## src/rtl/tdm_frame_collector.sv

```systemverilog
// TDM audio front end: deserializes an N_CH-slot TDM stream from raw pins, widens each
// sample to the core's fixed-point word and publishes one parallel frame per sample period.
module tdm_frame_collector #(
    parameter int N_CH        = 8,
    parameter int SLOT_BITS   = 32,
    parameter int SAMPLE_BITS = 24,
    parameter int WORD_W      = 36,
    parameter int FRAC_SHIFT  = 10
) (
    input  logic              clk,
    input  logic              reset_n,
    input  logic              sclk_in,
    input  logic              fs_in,
    input  logic              sd_in,
    output logic [WORD_W-1:0] inputs [N_CH],
    output logic              start,
    output logic              frame_err
);

    localparam int BIT_CW  = $clog2(SLOT_BITS);
    localparam int SLOT_CW = $clog2(N_CH);
    localparam logic [BIT_CW-1:0]  LAST_BIT   = BIT_CW'(SLOT_BITS - 1);
    localparam logic [BIT_CW-1:0]  SAMPLE_END = BIT_CW'(SAMPLE_BITS);
    localparam logic [SLOT_CW-1:0] LAST_SLOT  = SLOT_CW'(N_CH - 1);

    typedef enum logic [1:0] {IDLE, COLLECT, PUBLISH} state_e;

    state_e                 state_q, state_d;
    logic [2:0]             sclk_sync_q;
    logic [1:0]             fs_sync_q, sd_sync_q;
    logic                   fs_prev_q, fs_prev_d;
    logic [BIT_CW-1:0]      bit_cnt_q, bit_cnt_d;
    logic [SLOT_CW-1:0]     slot_cnt_q, slot_cnt_d;
    logic [SAMPLE_BITS-1:0] shift_q, shift_d;
    logic [SAMPLE_BITS-1:0] shadow_q [N_CH];
    logic [SAMPLE_BITS-1:0] shadow_d [N_CH];
    logic [WORD_W-1:0]      inputs_q [N_CH];
    logic [WORD_W-1:0]      inputs_d [N_CH];
    logic                   start_q, start_d;
    logic                   frame_err_q, frame_err_d;

    logic sclk_rise, fs_s, sd_s, marker;

    // Bit 2 of the sclk chain is the edge-detect stage; fs/sd are taken from the same depth.
    assign sclk_rise = sclk_sync_q[1] & ~sclk_sync_q[2];
    assign fs_s      = fs_sync_q[1];
    assign sd_s      = sd_sync_q[1];
    assign marker    = sclk_rise & fs_s & ~fs_prev_q;

    function automatic logic [WORD_W-1:0] to_word(input logic [SAMPLE_BITS-1:0] s);
        return {{(WORD_W - SAMPLE_BITS - FRAC_SHIFT){s[SAMPLE_BITS-1]}}, s, {FRAC_SHIFT{1'b0}}};
    endfunction

    always_comb begin
        // NOTE: every _d gets a default before the case so no path leaves it unassigned (no latches).
        state_d     = state_q;
        fs_prev_d   = fs_prev_q;
        bit_cnt_d   = bit_cnt_q;
        slot_cnt_d  = slot_cnt_q;
        shift_d     = shift_q;
        shadow_d    = shadow_q;
        inputs_d    = inputs_q;
        start_d     = 1'b0;
        frame_err_d = 1'b0;

        if (sclk_rise) fs_prev_d = fs_s;

        case (state_q)
            IDLE: begin
                if (marker) begin
                    shift_d    = {shift_q[SAMPLE_BITS-2:0], sd_s};
                    bit_cnt_d  = BIT_CW'(1);
                    slot_cnt_d = '0;
                    state_d    = COLLECT;
                end
            end
            COLLECT: begin
                if (marker) begin
                    // Marker mid-frame: drop the partial frame and resync on this bit.
                    frame_err_d = 1'b1;
                    shift_d     = {shift_q[SAMPLE_BITS-2:0], sd_s};
                    bit_cnt_d   = BIT_CW'(1);
                    slot_cnt_d  = '0;
                end else if (sclk_rise) begin
                    if (bit_cnt_q < SAMPLE_END) shift_d = {shift_q[SAMPLE_BITS-2:0], sd_s};
                    if (bit_cnt_q == LAST_BIT) begin
                        shadow_d[slot_cnt_q] = shift_d;
                        bit_cnt_d            = '0;
                        slot_cnt_d           = slot_cnt_q + SLOT_CW'(1);
                        if (slot_cnt_q == LAST_SLOT) state_d = PUBLISH;
                    end else begin
                        bit_cnt_d = bit_cnt_q + BIT_CW'(1);
                    end
                end
            end
            PUBLISH: begin
                for (int k = 0; k < N_CH; k++) inputs_d[k] = to_word(shadow_q[k]);
                start_d = 1'b1;
                state_d = IDLE;
            end
            default: state_d = IDLE;
        endcase
    end

    always_ff @(posedge clk or negedge reset_n) begin
        if (!reset_n) begin
            sclk_sync_q <= '0;
            fs_sync_q   <= '0;
            sd_sync_q   <= '0;
            state_q     <= IDLE;
            fs_prev_q   <= 1'b0;
            bit_cnt_q   <= '0;
            slot_cnt_q  <= '0;
            shift_q     <= '0;
            start_q     <= 1'b0;
            frame_err_q <= 1'b0;
            // NOTE: shadow and output words are reset explicitly, so they are flops, not RAM.
            for (int k = 0; k < N_CH; k++) begin
                shadow_q[k] <= '0;
                inputs_q[k] <= '0;
            end
        end else begin
            // NOTE: non-blocking everywhere here so all registers update from pre-edge values.
            sclk_sync_q <= {sclk_sync_q[1:0], sclk_in};
            fs_sync_q   <= {fs_sync_q[0], fs_in};
            sd_sync_q   <= {sd_sync_q[0], sd_in};
            state_q     <= state_d;
            fs_prev_q   <= fs_prev_d;
            bit_cnt_q   <= bit_cnt_d;
            slot_cnt_q  <= slot_cnt_d;
            shift_q     <= shift_d;
            shadow_q    <= shadow_d;
            inputs_q    <= inputs_d;
            start_q     <= start_d;
            frame_err_q <= frame_err_d;
        end
    end

    assign inputs    = inputs_q;
    assign start     = start_q;
    assign frame_err = frame_err_q;

endmodule

```

## config.mk

```make
export PLATFORM = ihp-sg13g2
export DESIGN_NAME = tdm_frame_collector
export DESIGN_NICKNAME = d
export VERILOG_FILES = /design/src/rtl/tdm_frame_collector.sv
export SDC_FILE = /design/constraint.sdc
export NUM_CORES = 1
export LEC_CHECK = 0
export BUFFER_PORTS_ARGS = -buffer_cell sg13g2_buf_2
export CAP_MARGIN = 20
export CORE_MARGIN = 20
export CORE_UTILIZATION = 30
export CTS_CLUSTER_DIAMETER = 30
export DETAILED_ROUTE_END_ITERATION = 8
export GPL_ROUTABILITY_DRIVEN = 0
export HOLD_SLACK_MARGIN = 0.15
export PLACE_DENSITY = 0.58
export SLEW_MARGIN = 15
export SYNTH_ARGS = -nofsm -noshare
export SYNTH_HDL_FRONTEND = slang
export SYNTH_SLANG_ARGS = --single-unit
```

## constraint.sdc

```tcl
create_clock -name clk -period 1.7 [get_ports clk]
set_input_delay 0.17 -clock clk [delete_from_list [all_inputs] [get_ports clk]]
set_output_delay 0.17 -clock clk [all_outputs]
set_load 0.02 [all_outputs]
```

==> metrics.cfg, run 1 <==
[run_status]
outcome = finished, violations left
violations = fanout limit

[job]
maxCapViolations = 0

[power]
p_per_area_mw_per_mm2 = 846
p_sw_frac = 0.165
clkPwrFrac = 0.581
power.total_mw = 36.0
switchingPower_mw = 5.93
seqPwrFrac = 0.391
p_int_mw = 30.1
comb_power_share = 0.028
leakagePower_nw = 4180
ir_drop_v = 0.0130

[critical_path]
r2r_start = state_q[0]
critPathRequiredTime_ns = 1.96
path_common_cell = buf_1
crit_path_end_kind = register
crit_start = state_q[0]
critPathKind = reg -> reg
cp-start-kind = register
cp_cell_sequence = nor2b_2, nand3_1, buf_1, nor2_2, nand4_1, buf_4, buf_1, mux2_1
max_stage_delay_ns = 0.21
crit_family = simple AND/OR/NAND/NOR gates
crit_fanout = 8
crit_arrival_ns = 1.81
path_buf_inv = 3
critPathSlowestCell = dfrbpq_1

[cells_and_area]
syn2layout_area_growth_pct = 35.6
multi_input_area_sq_mm = 0.00861
seqCellArea_sq_mm = 0.0210
nets = 1755
fillers = 5830
diodes = 0
drive_gt1_frac = 0.266

[sta]
max_slew.worst_pin.slew_ns = 0.465
hold_viol = 0
skew_ns = 0.0134
setup_viol_count_final = 0
fin_hold_ws_ns = 0.190
setup_tns_ns = 0
finalCritPeriodShare = 0.908
drv_slew = 0
min_period_ns = 1.54
rsz0062_at_grt = no
relSlewSlack = 0.814
max_freq_ghz = 0.648
fanout_violations = 1

[grt]
grt_pass1_wl_microns = 94700
grt_pass1_vias = 12023
antenna_found_initial = 0
globalRouteOverflowTotal = 0
grt_max_degree = 17
grt_usage = 0.0635

[clocking]
clock_path_buffers = 4
cts_resized = 0
clock-sinks = 428
cts_buffers = 162
htree_levels = 5
clockRootBuffer = buf_16
clk_latency_ns = 0.39
cts_tree = done
cts.clk_slew.worst_paths_ns = 0.02

[die]
fp-row-count = 84
coreArea_sq_mm = 0.103
initial_core_util = 0.306
io_pins = 295
nWellTaps = 0
chipHeight_microns = 363
dieArea_sq_mm = 0.132
die_x_microns = 363

[logic_synthesis]
yosys_warnings = 1
yosysTopAreaCellShare = 0.668
synth_area_leader_cell = dfrbpq_1
avgSynthCellArea_sq_um = 24.8
synthCells = 1265
synth_seq_area_share = 0.668
synth_seq_cells = 428
ys_types = 30
yosys_most_used_dff = dfrbpq_1
synth_area_leaders = dfrbpq_1 (67%), mux2_1 (17%), a21oi_1 (3.5%)
netlist_area_sq_mm = 0.0314

[detailed_routing]
metal4WireLength_microns = 320
wl_per_cell_microns = 35.1
drt_iter0_drc = 297
ant_nets = 0
drc = 0
metal3_length_microns = 33500
via_per_inst = 5.83
drt_first_pass_iters = 4
vias = 10700
routed_wl_microns = 64400
metal2_length_microns = 30500

[place]
dp_hpwl_microns = 48300
port_buffers = 214

[worst_hold_path]
holdCritPathClass = reg -> reg
hold_start = fs_sync_q[0]

flip-flops by register name, summed over array words and instances, names as in the netlist:
signal and cells:
sd_sync_q 2, sclk_sync_q 3, shadow_q 192, slot_cnt_q 3
state_q 2, frame_err 1, start 1, shift_q 24
bit_cnt_q 5, inputs 192, fs_sync_q 2, fs_prev_q 1
cell families (layout without fill, tap and decap cells):
group	Yosys count	count (layout)	synth area share
flip-flops	428	428	0.668
multiplexers	291	291	0.168
AND/OR/NAND/NOR	190	190	0.0502
AO/OA/AOI/OAI	177	177	0.0544
buffers and inverters	175	665	0.0577
XOR/XNOR	3	3	0.00139
other	1	80	0.000231
power groups by stage:
stage	Clock, mW	Combinational [mW]	Sequential (mW)
after floorplan	0	0.579	14.1
after global placement	0	1.03	14.2
after detailed placement	0	1.03	14.2
after CTS	21.0	1.05	14.1
after global routing	21.6	1.16	14.1
final	20.9	1.02	14.1
cell usage in the layout, fill, tap and decap left out, types with 21 or more instances in the layout:
cell / instances
a21oi_1: 121
inv_1: 31
mux2_1: 291
tielo: 80
buf_8: 21
nor2_1: 105
nand2_1: 28
o21ai_1: 29
buf_2: 240
buf_1: 152
a21o_1: 25
inv_2: 26
buf_16: 177
and2_1: 25
dfrbpq_1: 428
worst register-to-register path: cells and delay by family (launching register included):
| family | cells | stage delay (ns) |
|---|---|---|
| flip-flops | 1 | 0.21 |
| AND/OR/NAND/NOR | 4 | 0.56 |
| multiplexers | 1 | 0.18 |
| buffers and inverters | 3 | 0.47 |
worst paths after layout:
check | end | slack, ns | cells past startpoint
min in group asynchronous | shadow_q[124] | 0.45 | 2
min reg2reg | fs_sync_q[1] | 0.19 | 0
max | shadow_q[46] | 0.16 | 8
max reg2reg | shadow_q[46] | 0.16 | 8
min | fs_sync_q[1] | 0.19 | 0
max in group asynchronous | inputs[281] | 0.56 | 5
Yosys cell counts, types with 3 or more instances:
cell,number
o21ai_1,29
nor4_2,4
xnor2_1,3
buf_2,9
mux2_1,291
inv_1,5
a21oi_1,121
nand2_1,28
or4_1,3
a21o_1,25
and2_1,25
nor2_1,105
buf_16,4
buf_1,127
buf_8,18
dfrbpq_1,428
nor3_1,3
buf_4,12
nand2b_1,6
nor4_1,3
stage by stage:
step	instances	cell area, sq um	setup slack (ns)	utilization
6_report	1834	42600	0.157	0.415
2_1_floorplan	1344	32000	0.450	-
4_1_cts	1830	42500	0.0722	0.415
3_5_place_dp	1578	33700	0.0914	0.329
5_1_grt	1834	42600	0.0100	0.415
3_3_place_gp	1578	33700	0.0477	0.329
cell type report:
cell class / instances / share of cell area
Clock buffer: 192 / 0.197
Clock inverter: 56 / 0.00878
Inverter: 5 / 0.000639
Multi-Input combinational cell: 661 / 0.202
Sequential cell: 428 / 0.493
Tie cell: 80 / 0.0136
Timing Repair Buffer: 412 / 0.0853
layer usage:
| layer | up-vias | track usage | part of all wire |
|---|---|---|---|
| Metal1 | 5638 | - | - |
| Metal2 | 4991 | 0.135 | 0.47 |
| Metal3 | 71 | 0.120 | 0.52 |
| Metal4 | 0 | 0 | 0.0050 |
| Metal5 | - | 0 | 0 |
what timing repair did:
| item | 4_1_cts | 5_1_grt |
|---|---|---|
| setup endpoints to repair | 0 | 43 |
| endpoints found under the hold margin | 4 | 0 |
| setup buffers | 0 | 4 |
| hold buffers | 4 | 0 |
Note: power is estimated with default switching activity, not from simulation.
==> run 2: changes to the inputs <==
--- a/config.mk
+++ b/config.mk
@@ -7,13 +7,14 @@
 export LEC_CHECK = 0
 export BUFFER_PORTS_ARGS = -buffer_cell sg13g2_buf_2
 export CAP_MARGIN = 20
+export CORE_ASPECT_RATIO = 1.2
 export CORE_MARGIN = 20
-export CORE_UTILIZATION = 30
+export CORE_UTILIZATION = 56
 export CTS_CLUSTER_DIAMETER = 30
 export DETAILED_ROUTE_END_ITERATION = 8
 export GPL_ROUTABILITY_DRIVEN = 0
 export HOLD_SLACK_MARGIN = 0.15
-export PLACE_DENSITY = 0.58
+export PLACE_DENSITY = 0.91
 export SLEW_MARGIN = 15
 export SYNTH_ARGS = -nofsm -noshare
 export SYNTH_HDL_FRONTEND = slang
==> metrics.cfg, run 2 (synthesis results as in run 1) <==
[run_status]
outcome = finished, violations left
violations = fanout limit

[cells_and_area]
diodes = 0
final_common_cell = dfrbpq_1
fin_area_sq_mm = 0.0397
nets = 1694
mostFrequentLayoutCells = dfrbpq_1 (428), mux2_1 (291), buf_2 (244)
drive_gt1_frac = 0.240
syn2layout_area_growth_pct = 26.5

[clocking]
cts_buffers = 103
clock_path_buffers = 3
clock-sinks = 428
htree_levels = 4
clk_latency_ns = 0.41
cts.clk_slew.worst_paths_ns = 0.02
clockRootBuffer = buf_8
cts_tree = done

[detailed_routing]
topRoutingLayerUsed = Metal4
wl_per_cell_microns = 36.4
routed_wl_microns = 63800
drt_iter0_drc = 560
metal2_length_microns = 34700
metal3_length_microns = 28000
vias = 11086
via_per_inst = 6.31
ant_nets = 0
drt_first_pass_iters = 4
metal4WireLength_microns = 1180
drc = 0

[job]
maxCapViolations = 0

[grt]
antenna_found_initial = 0
grt_usage = 0.108
globalRouteOverflowTotal = 0
grt_pass1_wl_microns = 94700
grt_max_degree = 17
grt_pass1_vias = 11728

[place]
port_buffers = 214
dp_hpwl_microns = 44300
placed_area_sq_mm = 0.0337

[sta]
hold_viol = 0
fanout_violations = 1
rsz0062_at_grt = no
max_freq_ghz = 0.622
drv_slew = 0
relSlewSlack = 0.830
finalCritPeriodShare = 0.946
setup_viol_count_final = 0
skew_ns = 0.0102
setup_tns_ns = 0
min_period_ns = 1.61
max_slew.worst_pin.slew_ns = 0.427

[die]
initial_core_util = 0.575
io_pins = 295
coreArea_sq_mm = 0.0546
chipHeight_microns = 299
die_x_microns = 256
dieArea_sq_mm = 0.0767
nWellTaps = 0
fp-row-count = 67

[worst_hold_path]
holdCritPathClass = reg -> reg

[power]
ir_drop_v = 0.0146
leakagePower_nw = 1350
p_per_area_mw_per_mm2 = 746
power.total_mw = 29.6

[critical_path]
cp-start-kind = register
critPathRequiredTime_ns = 1.96
crit_arrival_ns = 1.87
crit_path_end_kind = register
critPathKind = reg -> reg
crit_fanout = 8

run 2: changes by cell type in the layout (fill, tap and decap cells not counted), sizes merged:
cell,previous run,this run
buf,600,532
inv,61,51
run 2: timing repair:
action / 4_1_cts / 5_1_grt
setup buffers: 1 / 1
pin swaps: 1 / 1
endpoints found under the setup margin: 2 / 3
gates resized for setup: 0 / 0
endpoints found under the hold margin: 4 / 0
hold buffers: 4 / 0
run 2: per-stage QoR:
step / instances / hold slack [ns] / setup slack (ns) / utilization
floorplan: 1344 / 0.184 / 0.450 / -
global placement: 1578 / 0.186 / 0.162 / 0.618
detailed placement: 1578 / 0.185 / 0.0381 / 0.618
CTS: 1755 / 0.192 / 0.0831 / 0.727
global route: 1756 / 0.197 / 0.00388 / 0.727
finish: 1756 / 0.191 / 0.0922 / 0.727
run 2: critical path: stages (launching register included):
cell	delay [ns]
dfrbpq_1	0.21
nor2b_2	0.15
nand3_1	0.12
buf_4	0.12
buf_1	0.11
nor4_2	0.16
buf_1	0.21
buf_1	0.20
nor2_1	0.08
a21oi_1	0.10
run 2: path summary, 6_finish.rpt:
kind                         startpoint            end  slack (ns)  depth (start not counted)
setup / recovery             state_q[0]  shadow_q[108]        0.09                          9
hold / removal             sd_sync_q[0]   sd_sync_q[1]        0.19                          0
setup reg to reg             state_q[0]  shadow_q[108]        0.09                          9
hold reg to reg            sd_sync_q[0]   sd_sync_q[1]        0.19                          0
max in group asynchronous       reset_n     inputs[14]        0.61                          6
min in group asynchronous       reset_n   shadow_q[68]        0.52                          3
run 2: cell type report:
| type | count | area, sq um |
|---|---|---|
| sequential | 428 | 21000 |
| fill | 1896 | 14900 |
| multi-input combinational | 661 | 8610 |
| clock buffer | 126 | 5540 |
| timing repair buffer | 410 | 3650 |
| tie | 80 | 581 |
| clock inverter | 46 | 332 |
| inverter | 5 | 27.2 |
run 2: power by group:
part	switching, mW	internal [mW]	total (mW)
logic	0.714	0.295	1.01
clock network	4.02	10.5	14.5
registers	0.162	13.9	14.1
run 2: per-layer routing:
metal,track usage,up-vias
Metal1,-,5469
Metal2,0.278,5404
Metal3,0.165,213
Metal4,0.000624,0
Metal5,0,-
==> run 3: changes to the inputs <==
==> constraint.sdc (replaced) <==
create_clock -name clk -period 1.8 [get_ports clk]
set_input_delay 0.18 -clock clk [delete_from_list [all_inputs] [get_ports clk]]
set_output_delay 0.18 -clock clk [all_outputs]
set_load 0.02 [all_outputs]
==> metrics.cfg, run 3 (synthesis results as in run 1) <==
[run_status]
outcome = finished, violations left
violations = fanout limit

[power]
p_sw_frac = 0.166
leakagePower_nw = 1340
ir_drop_v = 0.0124
comb_power_share = 0.034
clkPwrFrac = 0.499
switchingPower_mw = 4.72
seqPwrFrac = 0.467
p_int_mw = 23.8
p_per_area_mw_per_mm2 = 716

[critical_path]
r2r_end = shadow_q[141]
crit_start = state_q[0]
cp-start-kind = register
critPathRequiredTime_ns = 2.08
critPathKind = reg -> reg
reg2reg_depth = 8
r2r_slack_ns = 0.1
crit_arrival_ns = 1.98
crit_fanout = 8
r2r_start = state_q[0]
crit_path_end_kind = register
cp-endpoint = shadow_q[141]

[die]
chipHeight_microns = 299
initial_core_util = 0.575
fp-row-count = 67
nWellTaps = 0
die_x_microns = 256
io_pins = 295
coreArea_sq_mm = 0.0546
dieArea_sq_mm = 0.0767

[clocking]
cts.clk_slew.worst_paths_ns = 0.02
clock-sinks = 428
htree_levels = 4
cts_tree = done
cts_buffers = 109
clock_path_buffers = 3
clockRootBuffer = buf_8
clk_latency_ns = 0.42

[sta]
max_slew.worst_pin.slew_ns = 0.425
fin_hold_ws_ns = 0.199
setup_viol_count_final = 0
setup_tns_ns = 0
drv_slew = 0
relSlewSlack = 0.831
min_period_ns = 1.70
fanout_violations = 1
skew_ns = 0.0202
max_freq_ghz = 0.588
finalCritPeriodShare = 0.945
rsz0062_at_grt = no
hold_viol = 0

[cells_and_area]
drive_gt1_frac = 0.229
diodes = 0
final_common_cell = dfrbpq_1
mostFrequentLayoutCells = dfrbpq_1 (428), mux2_1 (291), buf_2 (228)
syn2layout_area_growth_pct = 26.9
nets = 1704

[grt]
grt_pass1_wl_microns = 96800
antenna_found_initial = 0
grt_pass1_vias = 11955
globalRouteOverflowTotal = 0
grt_max_degree = 17
grt_usage = 0.110

[place]
dp_hpwl_microns = 44000
port_buffers = 214

[worst_hold_path]
holdCritPathClass = reg -> reg

[detailed_routing]
ant_nets = 0
routed_wl_microns = 65200
drc = 0
drt_first_pass_iters = 5
drt_iter0_drc = 655
via_per_inst = 6.44
wl_per_cell_microns = 36.8
vias = 11397

[job]
maxCapViolations = 0

-- run 3: cell types whose count changed in the layout (fill, tap and decap cells not counted), sizes merged --
cell and delta:
buf +17, inv -3
-- run 3: how the worst min path moves through the flow --
| stage | from | end | slack (ns) | cells past startpoint |
|---|---|---|---|---|
| 2_1_floorplan | fs_sync_q[0] | fs_sync_q[1] | 0.18 | 0 |
| 3_3_place_gp | sd_sync_q[0] | sd_sync_q[1] | 0.19 | 0 |
| 3_5_place_dp | sd_sync_q[0] | sd_sync_q[1] | 0.19 | 0 |
| 4_1_cts | sd_sync_q[0] | sd_sync_q[1] | 0.21 | 0 |
| 5_1_grt | fs_in | fs_sync_q[0] | 0.20 | 2 |
| 6_report | sd_sync_q[0] | sd_sync_q[1] | 0.20 | 0 |
-- run 3: cell type report --
cell class                      instances  area [sq um]
Multi-Input combinational cell        661          8610
Inverter                                5          27.2
Timing Repair Buffer                  414          3560
Fill cell                            1939         14700
Tie cell                               80           581
Clock buffer                          139          5800
Sequential cell                       428         21000
Clock inverter                         43           285
-- run 3: what timing repair did --
action / 4_1_cts / 5_1_grt
hold buffers: 4 / 0
gates resized for setup: 0 / 1
setup buffers: 0 / 0
endpoints found under the hold margin: 4 / 0
endpoints found under the setup margin: 0 / 4
-- run 3: worst max-delay path: stages (launching register included) --
cell	delay, ns
dfrbpq_1	0.21
nor2b_2	0.14
nand3_1	0.09
buf_1	0.18
nor4_2	0.41
buf_8	0.18
buf_1	0.17
nor2_1	0.10
a21oi_1	0.08
-- run 3: metrics by stage --
stage / utilization / area, sq um / instances / power [mW] / worst slack [ns]
2_1_floorplan: - / 32000 / 1344 / 13.9 / 0.550
3_3_place_gp: 0.617 / 33700 / 1583 / 14.3 / 0.281
3_5_place_dp: 0.617 / 33700 / 1584 / 14.3 / 0.222
4_1_cts: 0.730 / 39800 / 1770 / 28.5 / 0.122
5_1_grt: 0.730 / 39800 / 1770 / 29.0 / 0.00557
6_report: 0.730 / 39800 / 1770 / 28.5 / 0.0986
-- run 3: power groups by stage --
stage | Clock, mW | Combinational [mW] | Sequential [mW]
after floorplan | 0 | 0.547 | 13.4
after global placement | 0 | 0.901 | 13.4
after detailed placement | 0 | 0.922 | 13.4
after CTS | 14.2 | 0.950 | 13.3
after global routing | 14.7 | 1.05 | 13.3
final | 14.2 | 0.957 | 13.3
-- run 3: layer usage --
metal | up-vias | GRT usage | wire (microns)
Metal1 | 5508 | - | -
Metal2 | 5590 | 0.286 | 35500
Metal3 | 299 | 0.164 | 27600
Metal4 | 0 | 0.00493 | 2060
Metal5 | - | 0 | 0
